--- src/rtl/muon_daq_pkg.sv ---
// Shared definitions for the muon DAQ chain.
// State encoding, default widths and saturation limit.
package muon_daq_pkg;

   localparam int CNT_W  = 16;
   localparam int HOLD_W = 12;
   localparam int STAT_W = 32;

   localparam logic [STAT_W-1:0] SAT_MAX = '1;

   typedef logic [1:0] state_t;

   localparam state_t IDLE    = 2'd0;
   localparam state_t WINDOW  = 2'd1;
   localparam state_t REPORT  = 2'd2;
   localparam state_t HOLDOFF = 2'd3;

endpackage

--- src/rtl/muon_decay_sequencer_sat_counter.sv ---
// Saturating up-counter with synchronous clear.
// Holds at all-ones instead of wrapping.
module sat_counter #(
   parameter int W = 32
) (
   input  logic         clk,
   input  logic         clr,
   input  logic         inc,
   output logic [W-1:0] q
);

   logic [W-1:0] q_q;
   logic [W-1:0] q_d;

   // next count: clear wins, then increment unless already full
   always_comb begin
      q_d = q_q;
      if (clr) begin
         q_d = '0;
      end else if (inc && (q_q != {W{1'b1}})) begin
         q_d = q_q + W'(1);
      end
   end

   // count register
   always_ff @(posedge clk) begin
      q_q <= q_d;
   end

   assign q = q_q;

endmodule

--- src/rtl/muon_decay_sequencer.sv ---
// Turns threshold-trigger pulses into muon decay intervals.
// Start edge opens a window; a second edge reports the interval.
module muon_decay_sequencer #(
   parameter int CNT_W  = muon_daq_pkg::CNT_W,
   parameter int HOLD_W = muon_daq_pkg::HOLD_W,
   parameter int STAT_W = muon_daq_pkg::STAT_W
) (
   input  logic              adc_clk,
   input  logic              adc_rst,
   input  logic              enable,
   input  logic              trig_in,
   input  logic [CNT_W-1:0]  veto_len,
   input  logic [CNT_W-1:0]  window_len,
   input  logic [HOLD_W-1:0] holdoff_len,
   output logic              evt_valid,
   input  logic              evt_ready,
   output logic [CNT_W-1:0]  evt_dt,
   output logic              busy,
   output logic [STAT_W-1:0] n_events,
   output logic [STAT_W-1:0] n_timeouts,
   output logic [STAT_W-1:0] n_lost
);

   import muon_daq_pkg::*;

   state_t            state_q, state_d;
   logic              trig_d_q;
   logic [CNT_W-1:0]  cnt_q, cnt_d;
   logic [CNT_W-1:0]  veto_q, veto_d;
   logic [CNT_W-1:0]  win_q, win_d;
   logic [CNT_W-1:0]  dt_q, dt_d;
   logic [HOLD_W-1:0] hcnt_q, hcnt_d;
   logic              valid_q, valid_d;

   logic edge_s;
   logic hit;
   logic tmo;
   logic inc_evt;
   logic inc_tmo;
   logic inc_lost;

   assign edge_s = trig_in & ~trig_d_q;
   assign hit    = edge_s && (cnt_q >= veto_q) && (cnt_q <= win_q);
   assign tmo    = !hit && (cnt_q >= win_q);

   // sequencer next-state, interval and holdoff counting
   always_comb begin
      state_d  = state_q;
      cnt_d    = cnt_q;
      veto_d   = veto_q;
      win_d    = win_q;
      dt_d     = dt_q;
      hcnt_d   = hcnt_q;
      valid_d  = valid_q;
      inc_evt  = 1'b0;
      inc_tmo  = 1'b0;
      inc_lost = 1'b0;
      if (!enable) begin
         state_d = IDLE;
         valid_d = 1'b0;
      end else begin
         unique case (state_q)
            IDLE: begin
               if (edge_s) begin
                  state_d = WINDOW;
                  cnt_d   = CNT_W'(1);
                  veto_d  = veto_len;
                  win_d   = window_len;
               end
            end
            WINDOW: begin
               if (cnt_q <= win_q) begin
                  cnt_d = cnt_q + CNT_W'(1);
               end
               if (hit) begin
                  state_d = REPORT;
                  dt_d    = cnt_q;
                  valid_d = 1'b1;
                  inc_evt = 1'b1;
               end else if (tmo) begin
                  state_d = HOLDOFF;
                  hcnt_d  = holdoff_len;
                  inc_tmo = 1'b1;
               end
            end
            REPORT: begin
               inc_lost = edge_s;
               if (evt_ready) begin
                  state_d = HOLDOFF;
                  hcnt_d  = holdoff_len;
                  valid_d = 1'b0;
               end
            end
            HOLDOFF: begin
               inc_lost = edge_s;
               if (hcnt_q <= HOLD_W'(1)) begin
                  state_d = IDLE;
               end else begin
                  hcnt_d = hcnt_q - HOLD_W'(1);
               end
            end
            default: state_d = IDLE;
         endcase
      end
   end

   // state and datapath registers
   always_ff @(posedge adc_clk) begin
      if (adc_rst) begin
         state_q  <= IDLE;
         trig_d_q <= 1'b0;
         cnt_q    <= '0;
         veto_q   <= '0;
         win_q    <= '0;
         dt_q     <= '0;
         hcnt_q   <= '0;
         valid_q  <= 1'b0;
      end else begin
         state_q  <= state_d;
         trig_d_q <= trig_in;
         cnt_q    <= cnt_d;
         veto_q   <= veto_d;
         win_q    <= win_d;
         dt_q     <= dt_d;
         hcnt_q   <= hcnt_d;
         valid_q  <= valid_d;
      end
   end

   sat_counter #(.W(STAT_W)) u_events (
      .clk (adc_clk),
      .clr (adc_rst),
      .inc (inc_evt),
      .q   (n_events)
   );

   sat_counter #(.W(STAT_W)) u_timeouts (
      .clk (adc_clk),
      .clr (adc_rst),
      .inc (inc_tmo),
      .q   (n_timeouts)
   );

   sat_counter #(.W(STAT_W)) u_lost (
      .clk (adc_clk),
      .clr (adc_rst),
      .inc (inc_lost),
      .q   (n_lost)
   );

   assign evt_valid = valid_q;
   assign evt_dt    = dt_q;
   assign busy      = (state_q != IDLE);

endmodule

--- config.mk ---
export PLATFORM = asap7
export DESIGN_NAME = muon_decay_sequencer
export DESIGN_NICKNAME = d
export VERILOG_FILES = /design/src/rtl/muon_daq_pkg.sv /design/src/rtl/muon_decay_sequencer_sat_counter.sv /design/src/rtl/muon_decay_sequencer.sv
export SDC_FILE = /design/constraint.sdc
export NUM_CORES = 1
export LEC_CHECK = 0
export ABC_AREA = 1
export BUFFER_PORTS_ARGS = -buffer_cell BUFx4_ASAP7_75t_R
export CAP_MARGIN = 0
export CORE_UTILIZATION = 54
export CORNER = WC
export DETAILED_ROUTE_END_ITERATION = 8
export HOLD_SLACK_MARGIN = 5.0
export PLACE_DENSITY = 0.9
export SLEW_MARGIN = 20
export SYNTH_ARGS = -nofsm -noshare
export SYNTH_HDL_FRONTEND = slang
export SYNTH_HIERARCHICAL = 1
export SYNTH_MINIMUM_KEEP_SIZE = 0
export SYNTH_SLANG_ARGS = --single-unit
--- constraint.sdc ---
# times in ps, capacitances in fF
create_clock -name adc_clk -period 633 [get_ports adc_clk]
set_input_delay 158.25 -clock adc_clk [delete_from_list [all_inputs] [get_ports adc_clk]]
set_output_delay 158.25 -clock adc_clk [all_outputs]
set_load 2 [all_outputs]
==> results.json, run 1 <==
{
  "die_width_um": 20.6,
  "p_sw_w": 0.000166,
  "cap_violations": 0,
  "comb_power_share": 0.169,
  "p_per_area_nw_per_um2": 3020,
  "cts_tree": "done",
  "yosys.area.top_type": "DFFHQNx1",
  "fin_area_um2": 212,
  "overflow": 0,
  "holdPathEnd": "trig_d_q",
  "avgSynthCellArea_um2": 0.115,
  "cellInternalPower_w": 0.000471,
  "routabilityCongestion": 0.599,
  "core_area_um2": 341,
  "setup_viol": 0,
  "synthCells": 1636,
  "power_frac_seq": 0.433,
  "ys_seq_area_frac": 0.273,
  "port_buffers": 162,
  "hold_depth": 2,
  "synthTopCellsByCount": "NOR2x1 (264), NAND2x1 (257), INVx1 (217)",
  "path_class": "reg -> reg",
  "post_dp_cell_area_um2": 205,
  "grt.total_usage": 0.109,
  "area_growth_pct": 12.8,
  "tightest_slew_ps": 200,
  "finalSetupTns_ps": 0,
  "postCtsHoldBufs": 0,
  "ir_drop_mv": 1.66,
  "htreeDepth": 4,
  "relSlewSlack": 0.375,
  "leakagePower_nw": 2900,
  "grt_max_degree": 37,
  "n_antenna_cell": 0,
  "fin_nets": 1845,
  "hold_path.class": "in -> reg",
  "ant_nets": 0,
  "clock_power_share": 0.398,
  "hold_start": "trig_in",
  "wirelength_mm": 3.84,
  "synth-async-reset-ratio": 0,
  "drc": 0,
  "ys_ff_latch": 176,
  "dr.first_iter.drc_count": 221,
  "rows": 68,
  "cts_buffers": 17,
  "ys.flop_type": "DFFHQNx1",
  "synth_cell_types": 39,
  "grt_pass1_vias": 12900,
  "routed_via_density": 6.92,
  "rr_worst_depth": 13,
  "dp_hpwl_mm": 3.05,
  "status": "finished clean",
  "required_ps": 740,
  "clk_pin_slew_ps": 25,
  "crit_fanout": 5,
  "grt_pass1_wl_mm": 6.16,
  "r2r-start": "cnt_q[6]",
  "slew_violations": 0,
  "synth_top_area_share": 0.273,
  "yosysMostFrequentCell": "NOR2x1",
  "hold_viol_final": 0,
  "period_minus_slack_ps": 618,
  "dr.pass1.iters": 4,
  "cp.arrival_ps": 725,
  "yosys_warnings": 35,
  "whs_ps": 74.3,
  "endpoint_kind": "register",
  "fin_crit_sh": 0.977,
  "fmax_ghz": 1.62,
  "r2r_end": "u_timeouts/q[13]",
  "io_pins": 163,
  "clk_path_buf_depth": 2,
  "cts_root_buffer": "BUFx4",
  "die_area_um2": 426,
  "synth_area_leaders": "DFFHQNx1 (27%), NOR2x1 (12%), NAND2x1 (12%)",
  "start_kind": "register",
  "rrSetupSlack_ps": 15,
  "netlist_area_um2": 188,
  "insertion_delay_ps": 130,
  "cts_num_sinks": 176,
  "p_sw_frac": 0.260,
  "layout-drive-gt1-share": 0.287,
  "vias": 13400,
  "synthesis.nets": 1685,
  "fin_skew_ps": 9.70,
  "wl_per_cell_um": 1.97,
  "die_y_um": 20.6,
  "start_util": 0.550
}
==> area by class of cell <==
type / count / area, um^2
clock inverters: 3 / 0.248
clock buffers: 28 / 5.96
repair buffers: 213 / 20.7
inverters: 229 / 10.4
flip-flops and latches: 176 / 51.3
fillers: 1679 / 129
well taps: 136 / 3.97
multi-input cells: 1159 / 119
==> worst max-delay path by stage <==
| stage | startpoint | slack, ps | to | cells past startpoint |
|---|---|---|---|---|
| after floorplan | cnt_q[5] | -30 | u_events/q[7] | 18 |
| final | cnt_q[6] | 15 | u_timeouts/q[13] | 13 |
| after global routing | cnt_q[6] | -5 | u_timeouts/q[10] | 14 |
| after CTS | cnt_q[6] | 2 | u_events/q[10] | 14 |
| after detailed placement | cnt_q[13] | 8 | u_events/q[10] | 13 |
| after global placement | cnt_q[13] | 22 | u_events/q[10] | 13 |
==> routing by layer <==
| layer | track usage | vias up | wire, um |
|---|---|---|---|
| M1 | - | 5438 | - |
| M2 | 0.241 | 7123 | 1430 |
| M3 | 0.235 | 744 | 1960 |
| M4 | 0.0246 | 139 | 323 |
| M5 | 0.0288 | 2 | 119 |
| M6 | 0 | 0 | 0 |
| M7 | 0 | - | 0 |
==> cells by family (layout without fill, tap and decap cells) <==
group | after synthesis | in the layout | share of synthesized area
AND/OR/NAND/NOR | 725 | 725 | 0.367
buffers and inverters | 301 | 473 | 0.0933
flip-flops | 176 | 176 | 0.273
AO/OA/AOI/OAI | 393 | 393 | 0.232
XOR/XNOR | 35 | 35 | 0.0302
adder cells (fa/ha/maj) | 6 | 6 | 0.00419
==> flip-flops by register name (all words and copies together), names as in the netlist <==
signal        count
u_events/q       32
u_lost/q         32
u_timeouts/q     32
cnt_q            16
evt_dt           16
veto_q           16
win_q            16
hcnt_q           12
state_q           2
evt_valid         1
trig_d_q          1
==> worst max-delay path, cell delays in order, from the launching register on <==
cell and delay (ps):
DFFHQNx1 104, BUFx2 46, XNOR2x2 54, NAND2x1 23, NOR2x1 23, NAND2x1 23, AOI21x1 17, OAI21x1 46
OA211x2 67, INVx1 35, OR3x1 50, OR3x1 56, NOR2x1 18, OA21x2 33
==> cells in the final DEF, fill, tap and decap left out, types with 21 or more instances in the layout <==
master and count:
BUFx4 163, AO21x1 51, OA21x2 69, NAND2x1 254, NOR2x2 25, NOR3x1 21, BUFx2 43, AND2x2 64
NAND2x2 29, DFFHQNx1 175, AND3x1 30, AOI21x1 137, BUFx10 21, OAI21x1 115, NOR2x1 264, INVx1 210
==> power groups by stage <==
| stage | combinational (W) | clock, W | sequential [W] |
|---|---|---|---|
| global placement | 0.000106 | 0 | 0.000286 |
| CTS | 0.000107 | 0.000256 | 0.000277 |
| floorplan | 0.0000919 | 0 | 0.000286 |
| global route | 0.000113 | 0.000265 | 0.000277 |
| detailed placement | 0.000107 | 0 | 0.000286 |
| finish | 0.000108 | 0.000254 | 0.000277 |
==> repair_timing <==
action                                  CTS  global route
hold endpoints to repair                  0             0
endpoints found under the setup margin    0            27
setup buffers                             0             8
gates resized for setup                   0             3
==> per-stage QoR <==
| step | instances | setup WS [ps] | power [W] | util |
|---|---|---|---|---|
| 4_1_cts | 1936 | 1.57 | 0.000641 | 0.619 |
| 2_1_floorplan | 1636 | -29.5 | 0.000378 | - |
| 5_1_grt | 1944 | -4.86 | 0.000655 | 0.621 |
| 3_5_place_dp | 1905 | 8.14 | 0.000393 | 0.601 |
| 6_report | 1944 | 14.6 | 0.000640 | 0.621 |
| 3_3_place_gp | 1905 | 21.7 | 0.000392 | 0.601 |
No activity file was read; power rests on OpenSTA's default activity.
==> inputs of run 2 (changes only) <==
--- a/config.mk
+++ b/config.mk
@@ -8,14 +8,16 @@
 export ABC_AREA = 1
 export BUFFER_PORTS_ARGS = -buffer_cell BUFx4_ASAP7_75t_R
 export CAP_MARGIN = 0
-export CORE_UTILIZATION = 54
+export CORE_MARGIN = 1
+export CORE_UTILIZATION = 50
 export CORNER = WC
 export DETAILED_ROUTE_END_ITERATION = 8
 export HOLD_SLACK_MARGIN = 5.0
-export PLACE_DENSITY = 0.9
+export PLACE_DENSITY = 0.85
 export SLEW_MARGIN = 20
 export SYNTH_ARGS = -nofsm -noshare
 export SYNTH_HDL_FRONTEND = slang
 export SYNTH_HIERARCHICAL = 1
 export SYNTH_MINIMUM_KEEP_SIZE = 0
 export SYNTH_SLANG_ARGS = --single-unit
+export TNS_END_PERCENT = 10
==> run 2 against run 1 <==
  * First-iteration DRC count fell by 44%
  * Worst hold slack got worse by 4.1 ps
  * Clock skew rose by 0.20 ps
  * Clock power rose by 2%
  * Power rose by 0.88%
  * Critical path type unchanged
  * Largest cell class unchanged
==> results.json, run 2 (synthesized netlist as in run 1, its figures left out) <==
{
  "status": "finished clean",
  "hold_path.class": "in -> reg",
  "core_area_um2": 371,
  "grt_pass1_vias": 12900,
  "insertion_delay_ps": 130,
  "crit_fanout": 14,
  "cts_root_buffer": "BUFx4",
  "rsz0062_at_grt": "true",
  "rrSetupSlack_ps": 21,
  "grt.total_usage": 0.104,
  "p_per_area_nw_per_um2": 3040,
  "required_ps": 738,
  "htreeDepth": 4,
  "cap_violations": 0,
  "fin_crit_sh": 0.967,
  "layout_commonest_cell": "NOR2x1",
  "relSlewSlack": 0.252,
  "rows": 71,
  "die_area_um2": 457,
  "wl_per_cell_um": 1.98,
  "postCtsHoldBufs": 0,
  "tightest_slew_ps": 239,
  "routabilityCongestion": 0.586,
  "setup_slack_ps": 20.6,
  "io_pins": 163,
  "port_buffers": 162,
  "leakagePower_nw": 2910,
  "slew_violations": 0,
  "ir_drop_mv": 1.72,
  "grt_pass1_wl_mm": 6.25,
  "cp.arrival_ps": 717,
  "layout-drive-gt1-share": 0.288,
  "period_minus_slack_ps": 612,
  "drc": 0,
  "start_util": 0.506,
  "wl_m4_um": 297,
  "fin_skew_ps": 9.90,
  "clk_pin_slew_ps": 29,
  "wl_m3_mm": 1.95,
  "dp_slack_ps": 15.6,
  "vias": 13400,
  "cts_num_sinks": 176,
  "path_class": "reg -> reg",
  "clk_path_buf_depth": 2,
  "n_antenna_cell": 0,
  "routed_via_density": 6.84,
  "die_y_um": 21.4,
  "dp_hpwl_mm": 3.12,
  "cts_buffers": 17,
  "final_util": 0.573,
  "dr.pass1.iters": 4,
  "fmax_ghz": 1.63,
  "fin_area_um2": 212,
  "cts_tree": "done",
  "dr.first_iter.drc_count": 123,
  "die_width_um": 21.4,
  "overflow": 0,
  "start_kind": "register",
  "area_growth_pct": 13.1,
  "setup_viol": 0,
  "ant_nets": 0,
  "wirelength_mm": 3.87,
  "grt_max_degree": 43,
  "hold_viol_final": 0,
  "post_dp_cell_area_um2": 205,
  "wl_m2_mm": 1.50,
  "final_cell_mix": "NOR2x1 (264), NAND2x1 (255), INVx1 (210), DFFHQNx1 (176), BUFx4 (163)",
  "endpoint_kind": "register",
  "fin_nets": 1850
}
run 2: cell types whose count changed in the layout (fill, tap and decap cells not counted):
cell / delta
DFFHQNx2: -1
INVx6: +1
INVx5: +2
BUFx2: +7
BUFx24: +1
BUFx10: -3
NAND2x1: +1
BUFx4f: +1
DFFHQNx1: +1
NAND2x2: -1
BUFx3: -2
BUFx5: -1
run 2: path summary, 6_finish.rpt:
path	startpoint	end	cells past startpoint
worst max-delay path	cnt_q[13]	u_events/q[25]	15
worst min-delay path	trig_in	trig_d_q	2
worst max register to register	cnt_q[13]	u_events/q[25]	15
worst min register to register	u_lost/q[26]	u_lost/q[26]	1
run 2: report_power, final:
part           internal, W  switching (W)  leakage (nW)
clock             0.000157       0.000103           132
combinational    0.0000448      0.0000612          2330
sequential        0.000269     0.00000668           449
run 2: worst max-delay path, stage by stage, from the launching register on:
cell and delay (ps):
DFFHQNx1 111, XOR2x1 49, NOR2x1 31, NAND2x2 36, INVx4 19, NAND2x2 23, NOR2x2 24, AOI21x1 41
NOR2x2 26, AND2x4 49, NAND2x2 28, NOR2x1 25, NAND2x1 35, NOR2x2 30, AND2x4 40, NOR2x2 14
run 2: metal layers:
layer,vias up,part of all wire,track usage
M1,5449,-,-
M2,7165,0.39,0.234
M3,649,0.50,0.217
M4,124,0.077,0.0237
M5,0,0.032,0.0297
M6,0,0,0
M7,-,0,0
run 2: what timing repair did:
action | 4_1_cts | 5_1_grt
setup buffers | 0 | 6
gates resized for setup | 0 | 1
endpoints found under the setup margin | 0 | 3
run 2: layout make-up:
cell class,instances,area (um^2)
flip-flops and latches,176,51.3
well taps,142,4.14
inverters,229,10.4
clock buffers,26,5.83
fillers,1922,158
clock inverters,6,0.569
repair buffers,218,21.0
multi-input cells,1159,119
run 2: metrics by stage:
stage	TNS, ps	power, W	instances	hold slack (ps)
after floorplan	-426	0.000378	1636	82.4
after global placement	0	0.000392	1918	85.0
after detailed placement	0	0.000394	1918	86.7
after CTS	0	0.000647	1950	65.0
after global routing	-0.0969	0.000661	1956	59.3
final	0	0.000645	1956	70.1
==> inputs of run 3 (changes only) <==
--- a/config.mk
+++ b/config.mk
@@ -6,14 +6,16 @@
 export NUM_CORES = 1
 export LEC_CHECK = 0
 export ABC_AREA = 1
-export BUFFER_PORTS_ARGS = -buffer_cell BUFx4_ASAP7_75t_R
+export BUFFER_PORTS_ARGS = -buffer_cell BUFx2_ASAP7_75t_R
 export CAP_MARGIN = 0
+export CELL_PAD_IN_SITES_DETAIL_PLACEMENT = 1
+export CELL_PAD_IN_SITES_GLOBAL_PLACEMENT = 1
 export CORE_MARGIN = 1
-export CORE_UTILIZATION = 50
+export CORE_UTILIZATION = 42
 export CORNER = WC
 export DETAILED_ROUTE_END_ITERATION = 8
 export HOLD_SLACK_MARGIN = 5.0
-export PLACE_DENSITY = 0.85
+export PLACE_DENSITY = 0.9
 export SLEW_MARGIN = 20
 export SYNTH_ARGS = -nofsm -noshare
 export SYNTH_HDL_FRONTEND = slang
==> run 3 against run 2 <==
  * Largest cell class unchanged
  * Worst setup slack gained 1.1 ps
  * Count of clock-buffer cells in the layout is 6 lower
  * Power shrank 0.79%
  * Combinational power is essentially flat
  * Die area increased by 17%
  * Clock skew decreased by 0.23 ps
  * Global-route usage is 0.27 points lower
  * Cell count increased by 0.66%
  * Sequential power is essentially flat
  * Flip-flop and latch count unchanged
  * Sequential share of layout area increased by 0.28 points
  * First-iteration DRC count increased by 39%
==> results.json, run 3 (synthesized netlist as in run 1, its figures left out) <==
{
  "status": "finished clean",
  "io_pins": 163,
  "die_width_um": 23.1,
  "clk_pin_slew_ps": 30,
  "p_per_area_nw_per_um2": 3050,
  "cp_slowest_cell": "DFFHQNx1",
  "cts_root_buffer": "BUFx4",
  "routabilityCongestion": 0.568,
  "ff_latch_area_um2": 51.3,
  "final_util": 0.479,
  "dp_hpwl_mm": 3.50,
  "fin_skew_ps": 9.67,
  "die_y_um": 23.1,
  "hold_viol_final": 0,
  "setup_viol": 0,
  "path_class": "reg -> reg",
  "cp.arrival_ps": 724,
  "layout_commonest_cell": "NOR2x1",
  "stdcell_count": 1969,
  "fin_crit_sh": 0.966,
  "leakagePower_nw": 2660,
  "layout-drive-gt1-share": 0.288,
  "required_ps": 746,
  "final_cell_mix": "NOR2x1 (264), NAND2x1 (255), INVx1 (210), BUFx2 (207), DFFHQNx1 (176)",
  "grt_pass1_vias": 13700,
  "num-fill-cells": 3057,
  "multi_input_area_um2": 119,
  "grt_pass1_wl_mm": 6.98,
  "cts_tree": "done",
  "cp_top_family": "simple AND/OR/NAND/NOR gates",
  "crit_fanout": 13,
  "hold_path.class": "in -> reg",
  "htreeDepth": 4,
  "cts_num_sinks": 176,
  "grt.total_usage": 0.101,
  "slew_violations": 0,
  "vias": 13500,
  "fin_nets": 1851,
  "endpoint_kind": "register",
  "cap_violations": 0,
  "port_buffers": 162,
  "start_util": 0.429,
  "rows": 77,
  "core_area_um2": 438,
  "setup_slack_ps": 21.7,
  "ir_drop_mv": 1.59,
  "path_cells": "XNOR2x1 > NAND2x2 > INVx2 > NAND2x2 > INVx4 > NAND2x2 > NOR2x2 > AOI21x1 > NOR2x2 > AND2x6 > NAND2x2 > NOR2x1 > NAND2x1 > NOR2x2 > AND2x4 > NOR2x2",
  "insertion_delay_ps": 138,
  "dp_slack_ps": 4.22,
  "fmax_ghz": 1.64,
  "dr.pass1.iters": 3,
  "wl_per_cell_um": 2.22,
  "fin_area_um2": 210,
  "start_kind": "register",
  "critPathBufInv": 2,
  "n_antenna_cell": 0,
  "clk_path_buf_depth": 2,
  "post_dp_cell_area_um2": 201,
  "cts_buffers": 17,
  "wirelength_mm": 4.37,
  "grt_max_degree": 40,
  "overflow": 0,
  "relSlewSlack": 0.425,
  "wl_m2_mm": 1.71,
  "wl_m3_mm": 2.27,
  "postCtsHoldBufs": 0,
  "wl_m4_um": 268,
  "ant_nets": 0,
  "cp_slowest_stage_delay_ps": 107,
  "dp_cells": 1934,
  "routed_via_density": 6.87,
  "rsz0062_at_grt": "true",
  "whs_ps": 50.9,
  "dr.first_iter.drc_count": 171,
  "drc": 0,
  "area_growth_pct": 11.8,
  "period_minus_slack_ps": 611,
  "die_area_um2": 535,
  "tightest_slew_ps": 184
}
==> run 3: cell types whose count changed in the layout (fill, tap and decap cells not counted), moves of 2 or more <==
cell and change:
BUFx2 +157, BUFx3 +2, BUFx4 -161, BUFx4f -2, CKINVDCx5p33 +4, CKINVDCx6p67 +2
CKINVDCx8 +3, INVx5 -2
==> run 3: final cells by class <==
class / instances / area share
multi-input combinational: 1159 / 0.568
inverter: 229 / 0.0495
timing repair buffer: 219 / 0.0792
sequential: 176 / 0.245
clock inverter: 12 / 0.0154
clock buffer: 20 / 0.0223
tap: 154 / 0.0214
==> run 3: path summary, 6_finish.rpt <==
path                                      from              to  slack, ps  depth (start not counted)
worst max register to register       cnt_q[15]  u_events/q[25]         22                         16
worst min-delay path                   trig_in        trig_d_q         51                          2
worst max-delay path                 cnt_q[15]  u_events/q[25]         22                         16
worst min register to register  u_events/q[26]  u_events/q[26]         86                          1
==> run 3: repair_timing <==
| item | CTS | global route |
|---|---|---|
| setup endpoints to repair | 0 | 7 |
| endpoints found under the hold margin | 0 | 0 |
| setup buffers | 0 | 1 |
| gates resized for setup | 0 | 2 |
==> run 3: power by group <==
part           total (W)  leakage (nW)  internal, W  switching, W
logic           0.000108          2090    0.0000431     0.0000630
clock network   0.000256           125     0.000137      0.000119
registers       0.000276           449     0.000269    0.00000671
total           0.000640          2660     0.000449      0.000188
==> run 3: routing by layer <==
layer | share of wire | vias up | global-route usage
M1 | - | 5454 | -
M2 | 0.39 | 7461 | 0.217
M3 | 0.52 | 495 | 0.219
M4 | 0.061 | 108 | 0.0263
M5 | 0.028 | 0 | 0.0284
M6 | 0 | 0 | 0
M7 | 0 | - | 0
==> run 3: metrics by stage <==
step	setup TNS [ps]	power, W
after floorplan	-426	0.000378
after global placement	0	0.000391
after detailed placement	0	0.000393
after CTS	0	0.000644
after global routing	-6.58	0.000660
final	0	0.000640
